Note: the PDK is modified. The flow below ran on ASAP7 with modified .lib files, in which the cells' delays, pin capacitances and power were randomly rescaled. The results are therefore not those of the original ASAP7. The other PDK files (.lef, .gds, wire RC) are unchanged.

--- config.mk ---
export PLATFORM = asap7
export DESIGN_NAME = video_timing_pattern_gen
export DESIGN_NICKNAME = d
export VERILOG_FILES = /design/src/rtl/video_timing_pattern_gen_pkg.sv /design/src/rtl/video_timing_counter.sv /design/src/rtl/video_timing_pattern_gen.sv
export SDC_FILE = /design/constraint.sdc
export NUM_CORES = 1
export LEC_CHECK = 0
export BC_NLDM_LIB_FILES = /design/modified/asap7sc7p5t_AO_RVT_FF_nldm_211120.lib /design/modified/asap7sc7p5t_INVBUF_RVT_FF_nldm_220122.lib /design/modified/asap7sc7p5t_OA_RVT_FF_nldm_211120.lib /design/modified/asap7sc7p5t_SIMPLE_RVT_FF_nldm_211120.lib /design/modified/asap7sc7p5t_SEQ_RVT_FF_nldm_220123.lib
export BUFFER_PORTS_ARGS = -buffer_cell BUFx2_ASAP7_75t_R
export CAP_MARGIN = 5
export CORE_ASPECT_RATIO = 1.4
export CORE_UTILIZATION = 54
export CORNER = BC
export CTS_CLUSTER_DIAMETER = 40
export DETAILED_ROUTE_END_ITERATION = 8
export PLACE_DENSITY = 0.87
export SLEW_MARGIN = 15
export SYNTH_ARGS = -nofsm -noshare
export SYNTH_HDL_FRONTEND = slang
export SYNTH_SLANG_ARGS = --single-unit
--- constraint.sdc ---
# times in ps, capacitances in fF
create_clock -name pixel_clk -period 220 [get_ports pixel_clk]
set_clock_uncertainty 15 [all_clocks]
set_input_delay 33 -clock pixel_clk [delete_from_list [all_inputs] [get_ports pixel_clk]]
set_output_delay 33 -clock pixel_clk [all_outputs]
set_load 1 [all_outputs]
--- src/rtl/video_timing_pattern_gen_pkg.sv ---
// Shared definitions for the raster timing / test pattern generator.
// Holds the 640x480@60 timing defaults, the pattern_sel encodings and the colour-bar LUT.
// Pure declarations. No logic, no latency, no flow control.
package video_timing_pattern_gen_pkg;

  // Width of the h/v counters. This is enough for any standard raster up to 2047 pixels or lines.
  localparam int CNT_W = 11;

  // 640x480@60 defaults.
  localparam int DEF_H_ACTIVE = 640;
  localparam int DEF_H_FP     = 16;
  localparam int DEF_H_SYNC   = 96;
  localparam int DEF_H_BP     = 48;
  localparam int DEF_V_ACTIVE = 480;
  localparam int DEF_V_FP     = 10;
  localparam int DEF_V_SYNC   = 2;
  localparam int DEF_V_BP     = 33;

  typedef enum logic [1:0] {
    PAT_BARS    = 2'd0,
    PAT_RAMP    = 2'd1,
    PAT_CHECKER = 2'd2,
    PAT_SOLID   = 2'd3
  } pattern_t;

  typedef struct packed {
    logic [7:0] r;
    logic [7:0] g;
    logic [7:0] b;
  } rgb_t;

  // Bar colours from left to right: white, yellow, cyan, green, magenta, red, blue, black.
  function automatic rgb_t bar_colour(input logic [2:0] idx);
    rgb_t c;
    case (idx)
      3'd0:    c = 24'hFFFFFF;
      3'd1:    c = 24'hFFFF00;
      3'd2:    c = 24'h00FFFF;
      3'd3:    c = 24'h00FF00;
      3'd4:    c = 24'hFF00FF;
      3'd5:    c = 24'hFF0000;
      3'd6:    c = 24'h0000FF;
      default: c = 24'h000000;
    endcase
    return c;
  endfunction

endpackage

--- src/rtl/video_timing_counter.sv ---
// Raster h/v counters with the stage-0 decode: active, hsync and vsync flags, first pixel and line end.
// The counters are registered and the flags are decoded combinationally from them.
// There is no backpressure: the raster advances one pixel on every pixel_clk.
module video_timing_counter
  import video_timing_pattern_gen_pkg::*;
#(
  parameter int H_ACTIVE = DEF_H_ACTIVE,
  parameter int H_FP     = DEF_H_FP,
  parameter int H_SYNC   = DEF_H_SYNC,
  parameter int H_BP     = DEF_H_BP,
  parameter int V_ACTIVE = DEF_V_ACTIVE,
  parameter int V_FP     = DEF_V_FP,
  parameter int V_SYNC   = DEF_V_SYNC,
  parameter int V_BP     = DEF_V_BP
) (
  input  logic             pixel_clk,
  input  logic             n_rst,
  output logic [CNT_W-1:0] h_cnt,
  output logic [CNT_W-1:0] v_cnt,
  output logic             act0,
  output logic             hs0,
  output logic             vs0,
  output logic             first_px,
  output logic             line_end
);

  localparam int H_TOTAL = H_ACTIVE + H_FP + H_SYNC + H_BP;
  localparam int V_TOTAL = V_ACTIVE + V_FP + V_SYNC + V_BP;

  localparam logic [CNT_W-1:0] H_LAST   = CNT_W'(H_TOTAL - 1);
  localparam logic [CNT_W-1:0] V_LAST   = CNT_W'(V_TOTAL - 1);
  localparam logic [CNT_W-1:0] H_ACT    = CNT_W'(H_ACTIVE);
  localparam logic [CNT_W-1:0] V_ACT    = CNT_W'(V_ACTIVE);
  localparam logic [CNT_W-1:0] HS_START = CNT_W'(H_ACTIVE + H_FP);
  localparam logic [CNT_W-1:0] HS_END   = CNT_W'(H_ACTIVE + H_FP + H_SYNC);
  localparam logic [CNT_W-1:0] VS_START = CNT_W'(V_ACTIVE + V_FP);
  localparam logic [CNT_W-1:0] VS_END   = CNT_W'(V_ACTIVE + V_FP + V_SYNC);

  assign line_end = (h_cnt == H_LAST);

  // Pixel counter wraps each line. The line counter steps on the wrap, so on the
  // last pixel of a frame both counters wrap in the same cycle.
  always_ff @(posedge pixel_clk or negedge n_rst) begin
    if (!n_rst) begin
      h_cnt <= '0;
      v_cnt <= '0;
    end else if (line_end) begin
      h_cnt <= '0;
      v_cnt <= (v_cnt == V_LAST) ? '0 : v_cnt + 1'b1;
    end else begin
      h_cnt <= h_cnt + 1'b1;
    end
  end

  // Stage-0 decode. The sync flags are active-high here and polarity is applied downstream.
  always_comb begin
    act0     = (h_cnt < H_ACT) && (v_cnt < V_ACT);
    hs0      = (h_cnt >= HS_START) && (h_cnt < HS_END);
    vs0      = (v_cnt >= VS_START) && (v_cnt < VS_END);
    first_px = (h_cnt == '0) && (v_cnt == '0);
  end

endmodule

--- src/rtl/video_timing_pattern_gen.sv ---
// Raster timing plus a selectable test pattern for the HDMI encoders.
// RGB and frame_start appear at c+1, hsync/vsync at c+2 and active_video at c+3, where c is the counter cycle.
// There is no backpressure: the block free-runs on pixel_clk.
module video_timing_pattern_gen
  import video_timing_pattern_gen_pkg::*;
#(
  parameter int H_ACTIVE = DEF_H_ACTIVE,
  parameter int H_FP     = DEF_H_FP,
  parameter int H_SYNC   = DEF_H_SYNC,
  parameter int H_BP     = DEF_H_BP,
  parameter int V_ACTIVE = DEF_V_ACTIVE,
  parameter int V_FP     = DEF_V_FP,
  parameter int V_SYNC   = DEF_V_SYNC,
  parameter int V_BP     = DEF_V_BP,
  parameter bit HS_POL   = 1'b0,
  parameter bit VS_POL   = 1'b0
) (
  input  logic        pixel_clk,
  input  logic        n_rst,
  input  logic [1:0]  pattern_sel,
  input  logic [23:0] solid_rgb,
  output logic [7:0]  red,
  output logic [7:0]  green,
  output logic [7:0]  blue,
  output logic        hsync,
  output logic        vsync,
  output logic        active_video,
  output logic        frame_start
);

  localparam int               BAR_W    = H_ACTIVE / 8;
  localparam logic [CNT_W-1:0] BAR_LAST = CNT_W'(BAR_W - 1);

  logic [CNT_W-1:0] h_cnt;
  logic [CNT_W-1:0] v_cnt;
  logic             act0;
  logic             hs0;
  logic             vs0;
  logic             first_px;
  logic             line_end;

  pattern_t         pat_reg;
  rgb_t             solid_reg;
  pattern_t         eff_pat;
  rgb_t             eff_solid;
  logic [CNT_W-1:0] bar_px;
  logic [2:0]       bar_idx;
  rgb_t             pix;
  rgb_t             rgb_q;
  logic             hs_d1;
  logic             vs_d1;
  logic             act_d1;
  logic             act_d2;

  // Only some counter bits feed the pattern logic.
  logic unused_cnt_bits;
  assign unused_cnt_bits = ^{h_cnt[10], h_cnt[1:0], v_cnt[10:6], v_cnt[4:0]};

  video_timing_counter #(
    .H_ACTIVE(H_ACTIVE), .H_FP(H_FP), .H_SYNC(H_SYNC), .H_BP(H_BP),
    .V_ACTIVE(V_ACTIVE), .V_FP(V_FP), .V_SYNC(V_SYNC), .V_BP(V_BP)
  ) u_counter (
    .pixel_clk (pixel_clk),
    .n_rst     (n_rst),
    .h_cnt     (h_cnt),
    .v_cnt     (v_cnt),
    .act0      (act0),
    .hs0       (hs0),
    .vs0       (vs0),
    .first_px  (first_px),
    .line_end  (line_end)
  );

  // The selection is captured only at pixel (0,0), so a mid-frame change waits for the next frame.
  always_ff @(posedge pixel_clk or negedge n_rst) begin
    if (!n_rst) begin
      pat_reg   <= PAT_BARS;
      solid_reg <= '0;
    end else if (first_px) begin
      pat_reg   <= pattern_t'(pattern_sel);
      solid_reg <= solid_rgb;
    end
  end

  // Pixel (0,0) already belongs to the new frame, so it uses the value being sampled in that cycle.
  always_comb begin
    eff_pat   = first_px ? pattern_t'(pattern_sel) : pat_reg;
    eff_solid = first_px ? rgb_t'(solid_rgb) : solid_reg;
  end

  // Bar index tracks h_cnt through an in-bar pixel counter, which avoids a divider.
  // Both counters are zero whenever h_cnt is 0.
  always_ff @(posedge pixel_clk or negedge n_rst) begin
    if (!n_rst) begin
      bar_px  <= '0;
      bar_idx <= '0;
    end else if (line_end) begin
      bar_px  <= '0;
      bar_idx <= '0;
    end else if (bar_px == BAR_LAST) begin
      bar_px  <= '0;
      bar_idx <= bar_idx + 1'b1;
    end else begin
      bar_px  <= bar_px + 1'b1;
    end
  end

  // Pattern selection for the current pixel. Blanking forces black.
  always_comb begin
    pix = '0;
    if (act0) begin
      case (eff_pat)
        PAT_BARS:    pix = bar_colour(bar_idx);
        PAT_RAMP:    pix = {3{h_cnt[9:2]}};
        PAT_CHECKER: pix = (h_cnt[5] ^ v_cnt[5]) ? 24'hFFFFFF : 24'h000000;
        PAT_SOLID:   pix = eff_solid;
        default:     pix = '0;
      endcase
    end
  end

  // Skew pipeline. RGB is registered once, sync is registered twice and DE three times.
  // Data and control words from the encoder therefore switch on the same pixel.
  always_ff @(posedge pixel_clk or negedge n_rst) begin
    if (!n_rst) begin
      rgb_q        <= '0;
      frame_start  <= 1'b0;
      hs_d1        <= ~HS_POL;
      vs_d1        <= ~VS_POL;
      hsync        <= ~HS_POL;
      vsync        <= ~VS_POL;
      act_d1       <= 1'b0;
      act_d2       <= 1'b0;
      active_video <= 1'b0;
    end else begin
      rgb_q        <= pix;
      frame_start  <= first_px;
      hs_d1        <= hs0 ? HS_POL : ~HS_POL;
      vs_d1        <= vs0 ? VS_POL : ~VS_POL;
      hsync        <= hs_d1;
      vsync        <= vs_d1;
      act_d1       <= act0;
      act_d2       <= act_d1;
      active_video <= act_d2;
    end
  end

  assign red   = rgb_q.r;
  assign green = rgb_q.g;
  assign blue  = rgb_q.b;

endmodule

--- asap7_excerpts/config.mk ---
# Excerpt of asap7/config.mk
# A value set with ?= is a default, which the design's own settings replace.
export DONT_USE_CELLS          = *x1p*_ASAP7* *xp*_ASAP7*
export DONT_USE_CELLS          += SDF* ICG*
export PLACE_DENSITY ?= 0.60
export MIN_ROUTING_LAYER       ?= M2
export MIN_CLK_ROUTING_LAYER   ?= M4
export MAX_ROUTING_LAYER       ?= M7
--- asap7_excerpts/tech.lef ---
# Excerpt of asap7/lef/asap7_tech_1x_201209.lef
LAYER M1
  TYPE ROUTING ;
  DIRECTION VERTICAL ;
  PITCH 0.036 ;
  WIDTH 0.018 ;
END M1
LAYER M2
  TYPE ROUTING ;
  DIRECTION HORIZONTAL ;
  WIDTH 0.018 ;
  PITCH 0.045 0.036 ;
END M2
LAYER M3
  TYPE ROUTING ;
  DIRECTION VERTICAL ;
  PITCH 0.036 ;
  WIDTH 0.018 ;
END M3
LAYER M4
  TYPE ROUTING ;
  DIRECTION HORIZONTAL ;
  PITCH 0.048 ;
  WIDTH 0.024 ;
END M4
LAYER M5
  TYPE ROUTING ;
  DIRECTION VERTICAL ;
  PITCH 0.048 ;
  WIDTH 0.024 ;
END M5
LAYER M6
  TYPE ROUTING ;
  DIRECTION HORIZONTAL ;
  PITCH 0.064 ;
  WIDTH 0.032 ;
END M6
LAYER M7
  TYPE ROUTING ;
  DIRECTION VERTICAL ;
  PITCH 0.064 ;
  WIDTH 0.032 ;
  TYPE ROUTING ;
  DIRECTION VERTICAL ;
END M7
# Excerpt of asap7/lef/asap7sc7p5t_28_R_1x_220121a.lef
SITE asap7sc7p5t
  CLASS CORE ;
  SIZE 0.054 BY 0.270 ;
END asap7sc7p5t
--- asap7_excerpts/setRC.tcl ---
# Excerpt of asap7/setRC.tcl
# kohm/um and fF/um, for estimates until the routed wires are extracted.
set_layer_rc -layer M2 -resistance 4.62311E-02 -capacitance 1.84542E-01
set_layer_rc -layer M3 -resistance 3.63251E-02 -capacitance 1.53955E-01
set_layer_rc -layer M4 -resistance 2.03083E-02 -capacitance 1.89434E-01
set_layer_rc -layer M5 -resistance 1.93005E-02 -capacitance 1.71593E-01
set_layer_rc -layer M6 -resistance 1.18619E-02 -capacitance 1.76146E-01
set_layer_rc -layer M7 -resistance 1.25311E-02 -capacitance 1.47030E-01
set_wire_rc -signal -resistance 3.23151E-02 -capacitance 1.73323E-01
set_wire_rc -clock -resistance 5.13971E-02 -capacitance 1.44549E-01
--- asap7_excerpts/modified/cells.lib ---
/* Modified .lib (not the original ASAP7 values) */
/* Excerpt of the modified library that the flow read. It holds, for a selection of cell families,
   the type with the most instances after synthesis (run 1). Some cells of the worst setup path
   after layout (run 1) are included. Some of that path's arcs have their delay table, with only the
   index points near the path's slews and loads. Where several tables fit an arc's edges, the
   slowest sets its delay; tables that set no delay on this path are left out. Further tables are
   examples, with their first few index points only. All files have the units and conditions of the
   first. Everything else is left out. */
/* /design/modified/asap7sc7p5t_AO_RVT_FF_nldm_211120.lib (modified) */
library (asap7sc7p5t_AO_RVT_FF_nldm_211120) {
  delay_model : table_lookup;
  capacitive_load_unit (1,ff);
  leakage_power_unit : "1pW";
  time_unit : "1ps";
  voltage_unit : "1V";
  nom_voltage : 0.77;
  lu_table_template (delay_template_7x7_x1) {
    variable_1 : input_net_transition;
    variable_2 : total_output_net_capacitance;
  }
  cell (AO211x2_ASAP7_75t_R) {
    area : 0.23328;
    pin (Y) {
      direction : output;
      function : "(A1 * A2) + (B) + (C)";
      max_capacitance : 92.16;
      timing () {
        related_pin : "B";
        timing_sense : positive_unate;
        timing_type : combinational;
        when : "(A1 * !A2 * !C)";
        cell_rise (delay_template_7x7_x1) {
          index_1 ("10, 20");
          index_2 ("5.76, 11.52, 23.04");
          values ( \
            "27.716, 36.2853, 52.8448", \
            "31.0498, 39.6131, 56.181" \
          );
        }
      }
    }
    pin (A1) {
      direction : input;
      capacitance : 1.07896;
      rise_capacitance : 1.06215;
      fall_capacitance : 1.07896;
    }
    pin (A2) {
      direction : input;
      capacitance : 1.02242;
      rise_capacitance : 1.01271;
      fall_capacitance : 1.02242;
    }
    pin (B) {
      direction : input;
      capacitance : 0.976087;
      rise_capacitance : 0.959545;
      fall_capacitance : 0.976087;
    }
    pin (C) {
      direction : input;
      capacitance : 1.01959;
      rise_capacitance : 1.01959;
      fall_capacitance : 1.01742;
    }
  }
  cell (AO21x1_ASAP7_75t_R) {
    area : 0.08748;
    leakage_power () {
      value : 117.282;
    }
    pin (Y) {
      direction : output;
      function : "(A1 * A2) + (B)";
      max_capacitance : 46.08;
    }
    pin (A1) {
      direction : input;
      capacitance : 0.669609;
      rise_capacitance : 0.669609;
      fall_capacitance : 0.660525;
    }
    pin (A2) {
      direction : input;
      capacitance : 0.684907;
      rise_capacitance : 0.684907;
      fall_capacitance : 0.684721;
    }
    pin (B) {
      direction : input;
      capacitance : 0.68522;
      rise_capacitance : 0.676963;
      fall_capacitance : 0.68522;
    }
  }
}
/* /design/modified/asap7sc7p5t_INVBUF_RVT_FF_nldm_220122.lib (modified) */
library (asap7sc7p5t_INVBUF_RVT_FF_nldm_211120) {
  lu_table_template (delay_template_7x7_x1) {
    variable_1 : input_net_transition;
    variable_2 : total_output_net_capacitance;
  }
  power_lut_template (power_template_7x7_x1) {
    variable_1 : input_transition_time;
    variable_2 : total_output_net_capacitance;
  }
  cell (BUFx2_ASAP7_75t_R) {
    area : 0.0729;
    leakage_power () {
      value : 192.223;
    }
    pin (Y) {
      direction : output;
      function : "A";
      max_capacitance : 92.16;
      timing () {
        related_pin : "A";
        timing_sense : positive_unate;
        timing_type : combinational;
        cell_rise (delay_template_7x7_x1) {
          index_1 ("5, 10, 20");
          index_2 ("1.44, 2.88, 5.76");
          values ( \
            "12.3197, 14.54, 18.477", \
            "13.8, 16.0146, 19.9541", \
            "16.4234, 18.6242, 22.5537" \
          );
        }
      }
      internal_power () {
        related_pin : "A";
        rise_power (power_template_7x7_x1) {
          index_1 ("5, 10");
          index_2 ("1.44, 2.88, 5.76");
          values ( \
            "0.162221, 0.169624, 0.177481", \
            "0.157365, 0.163812, 0.171292" \
          );
        }
      }
    }
    pin (A) {
      direction : input;
      capacitance : 0.507797;
      rise_capacitance : 0.507797;
      fall_capacitance : 0.507501;
    }
  }
  cell (INVx1_ASAP7_75t_R) {
    area : 0.04374;
    leakage_power () {
      value : 43.3795;
    }
    pin (Y) {
      direction : output;
      function : "!A";
      max_capacitance : 46.08;
      timing () {
        related_pin : "A";
        timing_sense : negative_unate;
        timing_type : combinational;
        cell_rise (delay_template_7x7_x1) {
          index_1 ("5, 10");
          index_2 ("0.72, 1.44");
          values ( \
            "5.25102, 7.24765", \
            "6.74533, 8.94786" \
          );
        }
      }
    }
    pin (A) {
      direction : input;
      capacitance : 0.581159;
      rise_capacitance : 0.581126;
      fall_capacitance : 0.581159;
    }
  }
}
/* /design/modified/asap7sc7p5t_OA_RVT_FF_nldm_211120.lib (modified) */
library (asap7sc7p5t_OA_RVT_FF_nldm_211120) {
  lu_table_template (delay_template_7x7_x1) {
    variable_1 : input_net_transition;
    variable_2 : total_output_net_capacitance;
  }
  cell (OA21x2_ASAP7_75t_R) {
    area : 0.10206;
    leakage_power () {
      value : 136.152;
    }
    pin (Y) {
      direction : output;
      function : "(A1 * B) + (A2 * B)";
      max_capacitance : 92.16;
    }
    pin (A1) {
      direction : input;
      capacitance : 0.766763;
      rise_capacitance : 0.756549;
      fall_capacitance : 0.766763;
    }
    pin (A2) {
      direction : input;
      capacitance : 0.804128;
      rise_capacitance : 0.804128;
      fall_capacitance : 0.804042;
    }
    pin (B) {
      direction : input;
      capacitance : 0.789038;
      rise_capacitance : 0.789038;
      fall_capacitance : 0.780272;
    }
  }
  cell (OA31x2_ASAP7_75t_R) {
    area : 0.2187;
    pin (Y) {
      direction : output;
      function : "(A1 * B1) + (A2 * B1) + (A3 * B1)";
      max_capacitance : 92.16;
      timing () {
        related_pin : "A1";
        timing_sense : positive_unate;
        timing_type : combinational;
        cell_rise (delay_template_7x7_x1) {
          index_1 ("40, 80, 160");
          index_2 ("1.44, 2.88, 5.76");
          values ( \
            "27.4647, 29.8866, 33.8572", \
            "34.0063, 36.5624, 40.7843", \
            "43.5729, 46.3056, 50.6338" \
          );
        }
      }
    }
    pin (A1) {
      direction : input;
      capacitance : 1.21131;
      rise_capacitance : 1.18883;
      fall_capacitance : 1.21131;
    }
    pin (A2) {
      direction : input;
      capacitance : 1.21665;
      rise_capacitance : 1.19691;
      fall_capacitance : 1.21665;
    }
    pin (A3) {
      direction : input;
      capacitance : 1.43678;
      rise_capacitance : 1.43678;
      fall_capacitance : 1.4348;
    }
    pin (B1) {
      direction : input;
      capacitance : 0.689643;
      rise_capacitance : 0.689643;
      fall_capacitance : 0.680314;
    }
  }
}
/* /design/modified/asap7sc7p5t_SIMPLE_RVT_FF_nldm_211120.lib (modified) */
library (asap7sc7p5t_SIMPLE_RVT_FF_nldm_250407) {
  lu_table_template (delay_template_7x7) {
    variable_1 : input_net_transition;
    variable_2 : total_output_net_capacitance;
  }
  power_lut_template (power_template_7x7) {
    variable_1 : input_transition_time;
    variable_2 : total_output_net_capacitance;
  }
  cell (AND3x1_ASAP7_75t_R) {
    area : 0.08748;
    cell_leakage_power : 86.4063;
    leakage_power () {
      value : 86.4063;
    }
    pin (Y) {
      direction : output;
      function : "(A * B * C)";
      max_capacitance : 46.08;
      internal_power () {
        related_pin : "C";
        rise_power (power_template_7x7) {
          index_1 ("5, 10");
          index_2 ("0.72, 1.44, 2.88");
          values ( \
            "0.282457, 0.290128, 0.299384", \
            "0.274129, 0.281717, 0.291002" \
          );
        }
      }
    }
    pin (A) {
      direction : input;
      capacitance : 0.77092;
      rise_capacitance : 0.769858;
      fall_capacitance : 0.77092;
    }
    pin (B) {
      direction : input;
      capacitance : 0.722687;
      rise_capacitance : 0.722687;
      fall_capacitance : 0.709506;
    }
    pin (C) {
      direction : input;
      capacitance : 0.761592;
      rise_capacitance : 0.761592;
      fall_capacitance : 0.747504;
    }
  }
  cell (AND4x1_ASAP7_75t_R) {
    area : 0.10206;
    pin (Y) {
      direction : output;
      function : "(A * B * C * D)";
      max_capacitance : 46.08;
      timing () {
        related_pin : "D";
        timing_sense : positive_unate;
        timing_type : combinational;
        cell_rise (delay_template_7x7) {
          index_1 ("10, 20, 40");
          index_2 ("0.72, 1.44, 2.88, 5.76, 11.52");
          values ( \
            "21.2521, 24.0211, 28.6637, 36.726, 51.6394", \
            "22.2506, 25.0192, 29.6582, 37.7243, 52.6348", \
            "23.6292, 26.4664, 31.1819, 39.3287, 54.2937" \
          );
        }
      }
    }
    pin (A) {
      direction : input;
      capacitance : 0.775956;
      rise_capacitance : 0.774538;
      fall_capacitance : 0.775956;
    }
    pin (B) {
      direction : input;
      capacitance : 0.724354;
      rise_capacitance : 0.724354;
      fall_capacitance : 0.711913;
    }
    pin (C) {
      direction : input;
      capacitance : 0.722291;
      rise_capacitance : 0.722291;
      fall_capacitance : 0.708746;
    }
    pin (D) {
      direction : input;
      capacitance : 0.743466;
      rise_capacitance : 0.743466;
      fall_capacitance : 0.729061;
    }
  }
  cell (AND5x1_ASAP7_75t_R) {
    area : 0.11664;
    pin (Y) {
      direction : output;
      function : "(A * B * C * D * E)";
      max_capacitance : 368.64;
      timing () {
        related_pin : "B";
        timing_sense : positive_unate;
        timing_type : combinational;
        cell_rise (delay_template_7x7) {
          index_1 ("40, 80, 160");
          index_2 ("5.76, 11.52");
          values ( \
            "45.246, 60.6073", \
            "50.0704, 65.6971", \
            "56.9604, 72.4913" \
          );
        }
      }
    }
    pin (A) {
      direction : input;
      capacitance : 0.667622;
      rise_capacitance : 0.665419;
      fall_capacitance : 0.667622;
    }
    pin (B) {
      direction : input;
      capacitance : 0.614826;
      rise_capacitance : 0.614826;
      fall_capacitance : 0.602871;
    }
    pin (C) {
      direction : input;
      capacitance : 0.613159;
      rise_capacitance : 0.613159;
      fall_capacitance : 0.600139;
    }
    pin (D) {
      direction : input;
      capacitance : 0.612779;
      rise_capacitance : 0.612779;
      fall_capacitance : 0.599045;
    }
    pin (E) {
      direction : input;
      capacitance : 0.661278;
      rise_capacitance : 0.661278;
      fall_capacitance : 0.646518;
    }
  }
  cell (NAND2x1_ASAP7_75t_R) {
    area : 0.08748;
    cell_leakage_power : 153.348;
    leakage_power () {
      value : 153.348;
    }
    pin (Y) {
      direction : output;
      function : "(!A) + (!B)";
      max_capacitance : 46.08;
      timing () {
        related_pin : "A";
        timing_sense : negative_unate;
        timing_type : combinational;
        cell_rise (delay_template_7x7) {
          index_1 ("5, 10, 20");
          index_2 ("0.72, 1.44");
          values ( \
            "8.37534, 10.5378", \
            "10.1455, 12.3209", \
            "13.2778, 15.8662" \
          );
        }
      }
    }
    pin (A) {
      direction : input;
      capacitance : 1.15451;
      rise_capacitance : 1.15451;
      fall_capacitance : 1.11848;
    }
    pin (B) {
      direction : input;
      capacitance : 1.15619;
      rise_capacitance : 1.15447;
      fall_capacitance : 1.15619;
    }
  }
  cell (NOR2x1_ASAP7_75t_R) {
    area : 0.08748;
    cell_leakage_power : 72.4792;
    leakage_power () {
      value : 72.4792;
    }
    pin (Y) {
      direction : output;
      function : "(!A * !B)";
      max_capacitance : 46.08;
      timing () {
        related_pin : "A";
        timing_sense : negative_unate;
        timing_type : combinational;
        cell_rise (delay_template_7x7) {
          index_1 ("5, 10");
          index_2 ("0.72, 1.44");
          values ( \
            "5.97205, 7.63477", \
            "7.04476, 8.76055" \
          );
        }
      }
    }
    pin (A) {
      direction : input;
      capacitance : 1.01318;
      rise_capacitance : 0.979058;
      fall_capacitance : 1.01318;
    }
    pin (B) {
      direction : input;
      capacitance : 1.0269;
      rise_capacitance : 1.0269;
      fall_capacitance : 1.02507;
    }
  }
  cell (OR3x1_ASAP7_75t_R) {
    area : 0.08748;
    cell_leakage_power : 141.245;
    leakage_power () {
      value : 141.245;
    }
    pin (Y) {
      direction : output;
      function : "(A) + (B) + (C)";
      max_capacitance : 46.08;
      timing () {
        related_pin : "A";
        timing_sense : positive_unate;
        timing_type : combinational;
        cell_rise (delay_template_7x7) {
          index_1 ("5, 10");
          index_2 ("0.72, 1.44");
          values ( \
            "9.88567, 11.9454", \
            "11.2783, 13.3406" \
          );
        }
      }
    }
    pin (A) {
      direction : input;
      capacitance : 0.797508;
      rise_capacitance : 0.797508;
      fall_capacitance : 0.79601;
    }
    pin (B) {
      direction : input;
      capacitance : 0.748088;
      rise_capacitance : 0.733781;
      fall_capacitance : 0.748088;
    }
    pin (C) {
      direction : input;
      capacitance : 0.788447;
      rise_capacitance : 0.772459;
      fall_capacitance : 0.788447;
    }
  }
  cell (TIEHIx1_ASAP7_75t_R) {
    area : 0.04374;
    cell_leakage_power : 1.76429;
    leakage_power () {
      value : 1.76429;
    }
    pin (H) {
      direction : output;
      function : "1";
    }
  }
  cell (XOR2x2_ASAP7_75t_R) {
    area : 0.16038;
    cell_leakage_power : 342.252;
    leakage_power () {
      value : 342.252;
    }
    pin (Y) {
      direction : output;
      function : "(A * !B) + (!A * B)";
      max_capacitance : 92.16;
      timing () {
        related_pin : "A";
        timing_sense : non_unate;
        timing_type : combinational;
        cell_rise (delay_template_7x7) {
          index_1 ("5, 10, 20");
          index_2 ("1.44, 2.88, 5.76");
          values ( \
            "18.0726, 20.0952, 23.5384", \
            "19.2206, 21.2465, 24.6889", \
            "21.2171, 23.2447, 26.6893" \
          );
        }
      }
    }
    pin (A) {
      direction : input;
      capacitance : 0.886285;
      rise_capacitance : 0.81766;
      fall_capacitance : 0.886285;
    }
    pin (B) {
      direction : input;
      capacitance : 0.962749;
      rise_capacitance : 0.962749;
      fall_capacitance : 0.956928;
    }
  }
}
/* /design/modified/asap7sc7p5t_SEQ_RVT_FF_nldm_220123.lib (modified) */
library (asap7sc7p5t_SEQ_RVT_FF_nldm_220123) {
  lu_table_template (delay_template_7x7) {
    variable_1 : input_net_transition;
    variable_2 : total_output_net_capacitance;
  }
  power_lut_template (passive_power_template_7x1) {
    variable_1 : input_transition_time;
  }
  cell (DFFASRHQNx1_ASAP7_75t_R) {
    area : 0.37908;
    leakage_power () {
      value : 219.272;
    }
    pin (QN) {
      direction : output;
      function : "IQN";
      max_capacitance : 46.08;
      timing () {
        related_pin : "CLK";
        timing_sense : non_unate;
        timing_type : rising_edge;
        cell_rise (delay_template_7x7) {
          index_1 ("10, 20, 40, 80");
          index_2 ("1.44, 2.88");
          values ( \
            "39.4809, 44.9634", \
            "42.0266, 47.5086", \
            "45.7177, 51.2012", \
            "50.5588, 56.0389" \
          );
        }
      }
    }
    pin (CLK) {
      direction : input;
      capacitance : 0.623908;
      rise_capacitance : 0.623908;
      fall_capacitance : 0.623668;
      internal_power () {
        when : "(!D * !RESETN * !SETN * !QN)";
        rise_power (passive_power_template_7x1) {
          index_1 ("5, 10, 20");
          values ( \
            "0.24084, 0.237355, 0.23398" \
          );
        }
      }
    }
    pin (D) {
      direction : input;
      capacitance : 0.773052;
      rise_capacitance : 0.773052;
      fall_capacitance : 0.769434;
    }
    pin (RESETN) {
      direction : input;
      capacitance : 0.995607;
      rise_capacitance : 0.995607;
      fall_capacitance : 0.992376;
    }
    pin (SETN) {
      direction : input;
      capacitance : 1.44393;
      rise_capacitance : 1.44102;
      fall_capacitance : 1.44393;
    }
    ff (IQN,IQNN) {
      clear : "!SETN";
      clocked_on : "CLK";
      next_state : "!D";
      preset : "!RESETN";
    }
  }
}
(results with the modified .lib)
# Word-level counts from Yosys, hierarchy flattened
# Cells that the tools add are included.
# W data, S select, Z words.
# classes
add_sub_neg	4
multipliers	0
div	0
order_cmp	6
n_eq_ne	12
n_shift	0
n_mux	14
n_bitwise	1
n_reduce_logical	9
# ops
operator	n
$pmux W24 S7	1
$pmux W24 S4	1
$mux W24	3
$mux W11	4
$add A11 B1 Y11 const B	3
$eq A11 B10 Y1 const B	2
$logic_not A11 Y1	2
$lt A11 B10 Y1 const B	2
$lt A11 B9 Y1 const B	2
$eq A11 B7 Y1 const B	1
$ge A11 B10 Y1 const B	1
$ge A11 B9 Y1 const B	1
$eq A3 B3 Y1 const B	3
$eq A3 B2 Y1 const B	2
$mux W3	2
$eq A2 B2 Y1 const B	2
$logic_and A1 B1 Y1	4
$add A3 B1 Y3 const B	1
$eq A3 B1 Y1 const B	1
$logic_not A3 Y1	1
$eq A2 B1 Y1 const B	1
$logic_not A2 Y1	1
$mux W1	2
$mux W2	1
2 further kinds	2
# word_totals
reg_bits	94
latchBits	0
mem_bits_rw	0
romBits	0
out_inout_bits	28
wordCells	65
n_memories	0

# Longest topological paths before layout
# Gate-level depths: netlist (run 1).
# logic_depth
depth_word	6
ltp_mapped	8

# Hierarchy
# A second synthesis (run 1) with hierarchy kept.
# unflattened
hier_cells	433
area_unflattened_um2	66.514
# modules_own_cells
mod	n_inst	cells_per_inst	area_each_um2	seq_area_each_um2
video_timing_pattern_gen	1	292	47.254	27.294
video_timing_counter	1	141	19.260	8.340

# Worst setup path after synthesis (run 1)
# No wires, ideal clock.
# synth_timing
path_kind	reg-to-reg
start	register u_counter.h_cnt[0]
end	register u_counter.v_cnt[8]
t_arrival_ps	226.5
required_ps	191.3
slack_ps	-35.2
stages_incl_launch_ff	7
path_cell_list	DFFASRHQNx1 > BUFx2 > OR5x1 > OR5x1 > OR3x2 > OR4x1 > XOR2x2
# synth_between
elab_chain_len	1
# synth_rtl
element	line	text
from (decl)	video_timing_counter.sv:18	output logic [CNT_W-1:0] h_cnt,
from (signal assigned)	video_timing_counter.sv:51	h_cnt <= h_cnt + 1'b1;
$eq A11 B10 Y1	video_timing_counter.sv:39	assign line_end = (h_cnt == H_LAST);
to (signal assigned)	video_timing_counter.sv:49	v_cnt <= (v_cnt == V_LAST) ? '0 : v_cnt + 1'b1;
to (decl)	video_timing_counter.sv:19	output logic [CNT_W-1:0] v_cnt,
# No other way between the ends.
# A chain may end at the register's enable or synchronous reset.

# Use of the excerpt's cells after synthesis (run 1)
# synth_cells_by_type
cell	n	total_area_um2
DFFASRHQNx1	94	35.634
AND3x1	47	4.112
BUFx2	47	3.426
INVx1	47	2.056
NAND2x1	39	3.412
NOR2x1	36	3.149
AND4x1	33	3.368
AO21x1	31	2.712
OA21x2	27	2.756
OA31x2	24	5.249
OR3x1	11	0.962
XOR2x2	10	1.604
AND5x1	7	0.816
AO211x2	3	0.700
TIEHIx1	1	0.044
other types (12)	52	5.890
all cells	509	75.889

# Worst setup path after layout (run 1), arc by arc
# Extracted parasitics: loads include the wires, and delays are computed at the effective capacitance, not at the whole load.
# layout_path_start
path_kind	reg-to-reg
launch_clock_arrival_ps	46.8
# layout_arcs
cell	pins	edges	wire_delay_in_ps	input_slew_ps	fanout	load_cap_fF	cell_delay_ps
DFFASRHQNx1	CLK to QN	rise to rise	0.0	22.2	2	1.66	43.2
AND4x1	D to Y	rise to rise	0.1	18.7	1	0.85	22.6
AND4x1	D to Y	rise to rise	0.1	10.6	4	6.23	37.7
AND5x1	B to Y	rise to rise	0.7	42.0	1	1.39	33.8
AO211x2	B to Y	rise to rise	0.2	15.7	8	11.53	37.0
OA31x2	A1 to Y	rise to rise	2.6	44.8	1	0.83	27.2
# layout_capture
t_arrival_ps	252.1
required_ps	239.7
slack_ps	-12.5

(results with the modified .lib)
==> results.txt, run 1 <==
----------------------------------------------------
[Final layout]
  Number of fill cells ... 581
  Fin nets ... 776
  Layout Cell Area excl Fill ... 98.07 um2
  Layout Utilization ... 71.29%
  Diode insertion count for antenna repair ... 0
  Fraction of final layout cells sized beyond drive strength 1 ... 38.91%
  Number of flip-flops under the largest register name ... 24
  Final cell count without fillers ... 855
  Area growth from synthesis to layout ... 29.22%

[Setup path]
  Worst endpoint data arrival time ... 252 ps
  Endpoint of the most critical register-to-register path ... green[7]$_DFF_PN0_
  Critical path start-end classification ... reg -> reg
  Capturing instance or port of the critical path ... green[7]$_DFF_PN0_
  Startpoint of the lowest-slack register-to-register path ... u_counter.v_cnt[6]$_DFFE_PN0P_
  Setup crit end kind ... register
  Startpoint type of the worst setup path ... register
  Number of cell instances on the worst register-to-register path ... 5
  Flop2flop setup slack ... -12 ps
  Data required time at the worst endpoint ... 240 ps
  CP Launch Point ... u_counter.v_cnt[6]$_DFFE_PN0P_
  Crit-path max FO ... 8

[Power and ir drop]
  Max VDD drop ... 4276 uV
  Reported net switching power ... 369.7 uW
  Relative contribution of sequential cells to total power ... 39.2%
  Power per standard cell area ... 9534 mW/mm2
  Relative contribution of combinational cells to total power ... 17.8%
  Leakage power ... 0.09221 uW
  Switching portion of total power ... 39.54%
  Internal power component ... 565.2 uW
  Clock share of power ... 43.0%

[Timing]
  RSZ-0062 raised after global routing ... yes
  Period Utilization, post-route ... 105.7%
  Finish-stage setup viols ... 35
  Final slew viol count ... 0
  Slew of the pin with the lowest slew margin ... 103.7 ps
  Post-layout min period ... 232.5 ps
  Headroom to the max-slew limit ... 67.58%
  Final Worst Setup Slack ... -12.48 ps
  Maximum clock frequency ... 4302 MHz
  Hold Violations, Final ... 0

[Route]
  Vias after detailed routing ... 5717
  Final WL ... 1.651 mm
  DR pass1 iterations ... 4
  Vias per cell ... 6.687
  Count of antenna-violating nets left after detailed routing ... 0
  Final routed DRC violation total ... 0
  Average wire length per cell after detail routing ... 1.931 um
  First-iteration detailed-routing DRC count ... 154

[Floorplan]
  Initial standard-cell utilization of the core ... 55.17%
  Area of the core region ... 137.6 um2
  Die Area ... 192.6 um2
  Die Height ... 16.03 um
  Total number of placement rows ... 51
  Boundary Pins ... 56
  Width of the chip ... 12.02 um

[Logic synthesis]
  Flip-flop and latch count after synthesis ... 94
  Part of the Yosys area used for sequential elements ... 46.95%
  Netlist cell types ... 27
  Synthesis Warnings ... 1
  Mean area per synthesized cell ... 0.1491 um2
  Post-Syn Area ... 75.89 um2
  Gate Count Post-Synth ... 509

[Clock tree]
  Clock latency on the worst-skew pair ... 48 ps
  H-tree lvl count ... 3
  Maximum number of buffers from clock root to sink ... 2
  Clock sink count ... 94
  Master cell of the clock root buffer ... BUFx4_ASAP7_75t_R
  Total CTS buffers ... 9
  Clock tree from TritonCTS ... built
  Clock transition at the register clock pins on the worst setup and hold paths after CTS ... 24 ps

[Run status]
  Failing checks ... negative setup slack
  Status ... finished with violations

[Min path]
  Kind of path behind the tightest hold check ... in -> reg

[Placed design]
  Detailed Place HPWL ... 1.122 mm
  Final RePlAce weighted congestion ... 0.6025
  Cells after DPL ... 769
  Number of input and output port buffers inserted ... 55
  Total cell area at the placement stage ... 89.14 um2

[Global routing]
  Gr ovfl total ... 0
  Aggregate global-route resource usage ... 10.14%
  Maximum number of pins on one net before global-route repair ... 53
  Wire length of the first global-routing pass ... 2.574 mm
  Number of global-route vias before repair ... 5336

[Flow run]
  Max Cap Viol ... 0

----------------------------------------------------
-- cells by family (layout without fill, tap and decap cells) --
logic type | count (synthesis) | after routing | share of synthesized area (%)
AND/OR/NAND/NOR | 203 | 203 | 25.03
AO/OA/AOI/OAI | 97 | 97 | 16.89
buffers and inverters | 98 | 249 | 7.685
flip-flops | 94 | 94 | 46.95
XOR/XNOR | 16 | 16 | 3.381
other | 1 | 94 | 0.05764
-- synthesized netlist by cell type --
cell type	number	area share (%)
AND3x1_ASAP7_75t_R	47	5.4
OA211x2_ASAP7_75t_R	1	0.15
NOR3x1_ASAP7_75t_R	1	0.21
AO21x1_ASAP7_75t_R	31	3.6
OA31x2_ASAP7_75t_R	24	6.9
BUFx3_ASAP7_75t_R	4	0.46
OA21x2_ASAP7_75t_R	27	3.6
AND5x1_ASAP7_75t_R	7	1.1
INVx1_ASAP7_75t_R	47	2.7
OR4x1_ASAP7_75t_R	7	0.94
XNOR2x2_ASAP7_75t_R	6	1.3
OR3x2_ASAP7_75t_R	1	0.13
NOR2x1_ASAP7_75t_R	36	4.1
BUFx2_ASAP7_75t_R	47	4.5
OR2x2_ASAP7_75t_R	6	0.69
AND2x2_ASAP7_75t_R	7	0.81
NAND3x1_ASAP7_75t_R	3	0.63
DFFASRHQNx1_ASAP7_75t_R	94	47
TIEHIx1_ASAP7_75t_R	1	0.058
OAI21x1_ASAP7_75t_R	9	1.4
AND4x1_ASAP7_75t_R	33	4.4
OR3x1_ASAP7_75t_R	11	1.3
AO211x2_ASAP7_75t_R	3	0.92
NAND2x1_ASAP7_75t_R	39	4.5
OR5x1_ASAP7_75t_R	5	0.77
AOI21x1_ASAP7_75t_R	2	0.31
XOR2x2_ASAP7_75t_R	10	2.1
-- cells in the final DEF (no fill, tap or decap), types with 11 or more instances in the layout --
cell type / n
AND3x1_ASAP7_75t_R: 47
AND4x1_ASAP7_75t_R: 33
AO21x1_ASAP7_75t_R: 31
BUFx2_ASAP7_75t_R: 107
BUFx3_ASAP7_75t_R: 62
BUFx6f_ASAP7_75t_R: 17
DFFASRHQNx1_ASAP7_75t_R: 94
INVx1_ASAP7_75t_R: 47
NAND2x1_ASAP7_75t_R: 39
NOR2x1_ASAP7_75t_R: 36
OA21x2_ASAP7_75t_R: 27
OA31x2_ASAP7_75t_R: 24
OR3x1_ASAP7_75t_R: 11
TIEHIx1_ASAP7_75t_R: 94
-- power groups by stage --
stage / clock (uW) / sequential [uW] / combinational, uW
after floorplan: 0 / 374 / 103
after global placement: 0 / 377 / 146
after detailed placement: 0 / 377 / 149
after CTS: 402 / 367 / 165
after global routing: 418 / 368 / 175
final: 402 / 367 / 166
-- final cells by class --
cell class / count / area [um2] / area share [%]
Multi-Input combinational cell: 316 / 35.34 / 36.04
Clock buffer: 11 / 1.589 / 1.621
Inverter: 47 / 2.056 / 2.096
Tap cell: 102 / 2.974 / 3.033
Clock inverter: 5 / 0.6561 / 0.6690
Sequential cell: 94 / 35.63 / 36.34
Tie cell: 94 / 4.112 / 4.193
Timing Repair Buffer: 186 / 15.70 / 16.01
-- worst min-delay path by stage --
stage	from	end	slack, ps	cells after the start
after floorplan	n_rst	hs_d1$_DFF_PN1_	-6	0
after detailed placement	hs_d1$_DFF_PN1_	hsync$_DFF_PN1_	15	1
final	solid_rgb[15]	solid_reg[15]$_DFF_PN0_	6	4
after global placement	act_d1$_DFF_PN0_	act_d2$_DFF_PN0_	14	1
after CTS	solid_rgb[10]	solid_reg[10]$_DFF_PN0_	5	4
after global routing	solid_rgb[11]	solid_reg[11]$_DFF_PN0_	4	4
-- worst max-delay path, cell delays in order, from the launching register on --
cell and delay [ps]:
DFFASRHQNx1_ASAP7_75t_R 43, AND4x1_ASAP7_75t_R 23, AND4x1_ASAP7_75t_R 38, AND5x1_ASAP7_75t_R 34, AO211x2_ASAP7_75t_R 37, OA31x2_ASAP7_75t_R 27
-- through the flow --
stage	setup TNS (ps)	hold WS (ps)	total power, uW	worst slack, ps
after floorplan	-278.2	-6.244	476.9	-25.59
after global placement	-100.2	14.48	522.8	-6.219
after detailed placement	-154.2	14.89	525.7	-8.400
after CTS	-43.12	4.837	933.6	-9.599
after global routing	-398.1	3.586	960.6	-16.33
final	-313.3	5.602	935.0	-12.48
-- per-layer routing --
metal | track usage, % | wire (um) | up-vias | share of wire (%)
M1 | - | - | 2117 | -
M2 | 20.22 | 502 | 3143 | 30
M3 | 23.58 | 938 | 398 | 57
M4 | 1.816 | 145 | 59 | 8.8
M5 | 3.294 | 64 | 0 | 3.9
M6 | 0 | 0 | 0 | 0
M7 | 0 | 0 | - | 0
-- repair_timing --
item / in CTS / in global routing
endpoints found under the setup margin: 37 / 65
setup buffers: 11 / 3
resized for setup: 13 / 8
hold buffers: 52 / 0
hold endpoints to repair: 39 / 0
cloned: 3 / 1
pin swaps: 23 / 14
Note: power is estimated with default switching activity, not from simulation.
==> inputs of run 2 (changes only) <==
CELL_PAD_IN_SITES_DETAIL_PLACEMENT = 1   (was default)
CELL_PAD_IN_SITES_GLOBAL_PLACEMENT = 2   (was default)
CORE_UTILIZATION = 37   (was 54)
SETUP_SLACK_MARGIN = 5.0   (was default)
(results with the modified .lib)
==> results.txt, run 2 (synthesized netlist as in run 1, its figures left out) <==
----------------------------------------------------
[Clock tree]
  H-tree lvl count ... 3 (unchanged)
  Total CTS buffers ... 9 (unchanged)
  Clock latency on the worst-skew pair ... 48 ps (about the same)
  Clock tree from TritonCTS ... built
  Master cell of the clock root buffer ... BUFx4_ASAP7_75t_R
  Clock transition at the register clock pins on the worst setup and hold paths after CTS ... 22 ps (-3 ps)
  Maximum number of buffers from clock root to sink ... 2 (unchanged)
  Clock sink count ... 94 (unchanged)

[Setup path]
  Count of buffering cells on the critical path with inverters included ... 0 (unchanged)
  Number of cell instances on the worst register-to-register path ... 5 (unchanged)
  Critical path start-end classification ... reg -> reg
  Dominant delay contributor by cell family on the critical path ... simple AND/OR/NAND/NOR gates
  Setup crit end kind ... register
  Flop2flop setup slack ... -5 ps (+7 ps)
  Endpoint of the most critical register-to-register path ... u_counter.v_cnt[8]$_DFFE_PN0P_
  Cell breakdown of the critical path ... OR5x1, OR5x1, OR3x2, OR4x1, XOR2x2
  Startpoint of the lowest-slack register-to-register path ... u_counter.h_cnt[4]$_DFF_PN0_
  Cell seen most often among critical-path stages ... OR5x1_ASAP7_75t_R
  Crit-path max FO ... 5 (-3)
  Data required time at the worst endpoint ... 241 ps (+2 ps)
  Delay of the slowest cell on the worst path ... 51 ps (+8 ps)
  Worst endpoint data arrival time ... 246 ps (-6 ps)
  Cell with the largest stage delay on the worst path ... DFFASRHQNx1_ASAP7_75t_R
  Startpoint type of the worst setup path ... register

[Final layout]
  Diode insertion count for antenna repair ... 0 (unchanged)
  Fin nets ... 799 (+3.0%)
  Most common cell after layout, fill and taps aside ... BUFx2_ASAP7_75t_R
  Fraction of final layout cells sized beyond drive strength 1 ... 43.17% (+4.3 points)
  Layout Cell Area excl Fill ... 103.4 um2 (+5.4%)
  Area growth from synthesis to layout ... 36.25%
  Number of flip-flops under the largest register name ... 24 (unchanged)
  Highest-count cells in the layout ignoring fill and taps ... BUFx2_ASAP7_75t_R, DFFASRHQNx1_ASAP7_75t_R, TIEHIx1_ASAP7_75t_R

[Route]
  Vias per cell ... 6.380 (-4.6%)
  DR pass1 iterations ... 3 (-1)
  First-iteration detailed-routing DRC count ... 109 (-29%)
  Count of antenna-violating nets left after detailed routing ... 0 (unchanged)
  Final routed DRC violation total ... 0 (unchanged)
  Final WL ... 1.898 mm (+15%)
  Vias after detailed routing ... 5742 (+0.44%)
  Average wire length per cell after detail routing ... 2.109 um (+9.2%)

[Power and ir drop]
  Relative contribution of combinational cells to total power ... 18.9% (+1.1 points)
  Relative contribution of sequential cells to total power ... 39.3% (about the same)
  Power per standard cell area ... 9083 mW/mm2 (-4.7%)
  Max VDD drop ... 3120 uV (-27%)
  Reported net switching power ... 378.2 uW (+2.3%)
  Internal power component ... 561.0 uW (-0.75%)
  Clock share of power ... 41.7% (-1.3 points)
  Leakage power ... 0.1099 uW (+19%)
  Switching portion of total power ... 40.26% (+0.72 points)

[Run status]
  Status ... finished with violations
  Failing checks ... negative setup slack

[Timing]
  Final slew viol count ... 0 (unchanged)
  Finish-stage setup viols ... 33 (-5.7%)
  Maximum clock frequency ... 4440 MHz (+3.2%)
  Final Worst Setup Slack ... -5.213 ps (+7.263 ps)
  Worst hold margin ... 3.068 ps (-2.534 ps)
  Slew of the pin with the lowest slew margin ... 90.13 ps (-13.60 ps)
  RSZ-0062 raised after global routing ... yes
  Period Utilization, post-route ... 102.4% (-3.3 points)
  Hold Violations, Final ... 0 (unchanged)
  Post-layout min period ... 225.2 ps (-7.263 ps)
  Headroom to the max-slew limit ... 71.84% (+4.3 points)

[Floorplan]
  Area of the core region ... 201.6 um2 (+47%)
  Boundary Pins ... 56 (unchanged)
  Total number of placement rows ... 62 (+22%)
  Width of the chip ... 14.10 um (+17%)
  Die Area ... 267.2 um2 (+39%)
  Initial standard-cell utilization of the core ... 37.65% (-18 points)
  Die Height ... 18.94 um (+18%)

[Global routing]
  Aggregate global-route resource usage ... 8.532% (-1.6 points)
  Gr ovfl total ... 0 (unchanged)
  Number of global-route vias before repair ... 5707 (+7.0%)
  Maximum number of pins on one net before global-route repair ... 26 (-51%)
  Wire length of the first global-routing pass ... 2.880 mm (+12%)

[Placed design]
  Detailed Place HPWL ... 1.320 mm (+18%)
  Number of input and output port buffers inserted ... 55 (unchanged)
  Total cell area at the placement stage ... 89.93 um2 (+0.88%)
  Final RePlAce weighted congestion ... 0.6020 (about the same)

[Min path]
  Kind of path behind the tightest hold check ... in -> async

[Flow run]
  Max Cap Viol ... 0 (unchanged)

----------------------------------------------------
-- run 2: changes by cell type in the layout (fill, tap and decap cells not counted), moves of 2 or more --
cell / previous run / this run
BUFx6f_ASAP7_75t_R: 17 / 33
NAND2x2_ASAP7_75t_R: 0 / 14
BUFx4f_ASAP7_75t_R: 0 / 2
NAND2x1_ASAP7_75t_R: 39 / 25
BUFx12f_ASAP7_75t_R: 0 / 5
-- run 2: layout make-up --
type / instances / area [um2]
tie: 94 / 4.112
sequential: 94 / 35.63
timing repair buffer: 209 / 19.58
inverter: 47 / 2.070
multi-input combinational: 316 / 36.44
tap: 124 / 3.616
clock buffer: 11 / 1.473
clock inverter: 5 / 0.4811
fill: 1369 / 98.18
-- run 2: how the worst max path moves through the flow --
stage / slack [ps] / endpoint / start / depth (start not counted)
global route: -10 / u_counter.v_cnt[8]$_DFFE_PN0P_ / u_counter.h_cnt[10]$_DFF_PN0_ / 7
global placement: -7 / blue[2]$_DFF_PN0_ / u_counter.h_cnt[10]$_DFF_PN0_ / 8
finish: -5 / u_counter.v_cnt[8]$_DFFE_PN0P_ / u_counter.h_cnt[4]$_DFF_PN0_ / 5
detailed placement: -9 / blue[0]$_DFF_PN0_ / u_counter.h_cnt[10]$_DFF_PN0_ / 8
CTS: -5 / u_counter.v_cnt[8]$_DFFE_PN0P_ / u_counter.h_cnt[4]$_DFF_PN0_ / 5
floorplan: -26 / u_counter.v_cnt[8]$_DFFE_PN0P_ / u_counter.h_cnt[2]$_DFF_PN0_ / 6
-- run 2: power by group through the flow --
stage                     Clock, uW  Combinational (uW)  Sequential, uW
final                           392                 178             369
after global routing            414                 187             370
after CTS                       395                 176             367
after detailed placement          0                 153             378
after global placement            0                 151             377
after floorplan                   0                 103             374
-- run 2: metrics by stage --
stage               power [uW]  utilization (%)  setup slack, ps  setup TNS [ps]  instances
finish                   939.2            51.29           -5.213          -78.95        900
global route             972.2            51.29           -9.698          -297.8        900
CTS                      937.3            49.79           -4.764          -12.98        888
detailed placement       530.9            44.61           -8.548          -210.2        792
global placement         528.3            44.61           -7.126          -141.4        792
floorplan                476.9                -           -25.59          -278.2        602
-- run 2: worst register-to-register path: stages, from the launching register on --
cell                     delay, ps
DFFASRHQNx1_ASAP7_75t_R         51
OR5x1_ASAP7_75t_R               38
OR5x1_ASAP7_75t_R               33
OR3x2_ASAP7_75t_R               32
OR4x1_ASAP7_75t_R               26
XOR2x2_ASAP7_75t_R              19
-- run 2: metal layers --
| metal | vias to the layer above | wire [um] | track usage (%) | part of all wire, % |
|---|---|---|---|---|
| M1 | 2163 | - | - | - |
| M2 | 3289 | 593 | 15.56 | 31 |
| M6 | 0 | 0 | 0 | 0 |
| M3 | 237 | 1119 | 20.82 | 59 |
| M5 | 0 | 67 | 2.855 | 3.5 |
| M4 | 53 | 116 | 1.564 | 6.1 |
| M7 | - | 0 | 0 | 0 |
-- run 2: repair_timing --
| action | in CTS | in global routing |
|---|---|---|
| pin swaps | 58 | 25 |
| setup endpoints to repair | 57 | 64 |
| hold endpoints to repair | 43 | 0 |
| gates cloned | 10 | 3 |
| hold buffers | 52 | 0 |
| gates resized for setup | 39 | 36 |
| setup buffers | 18 | 10 |
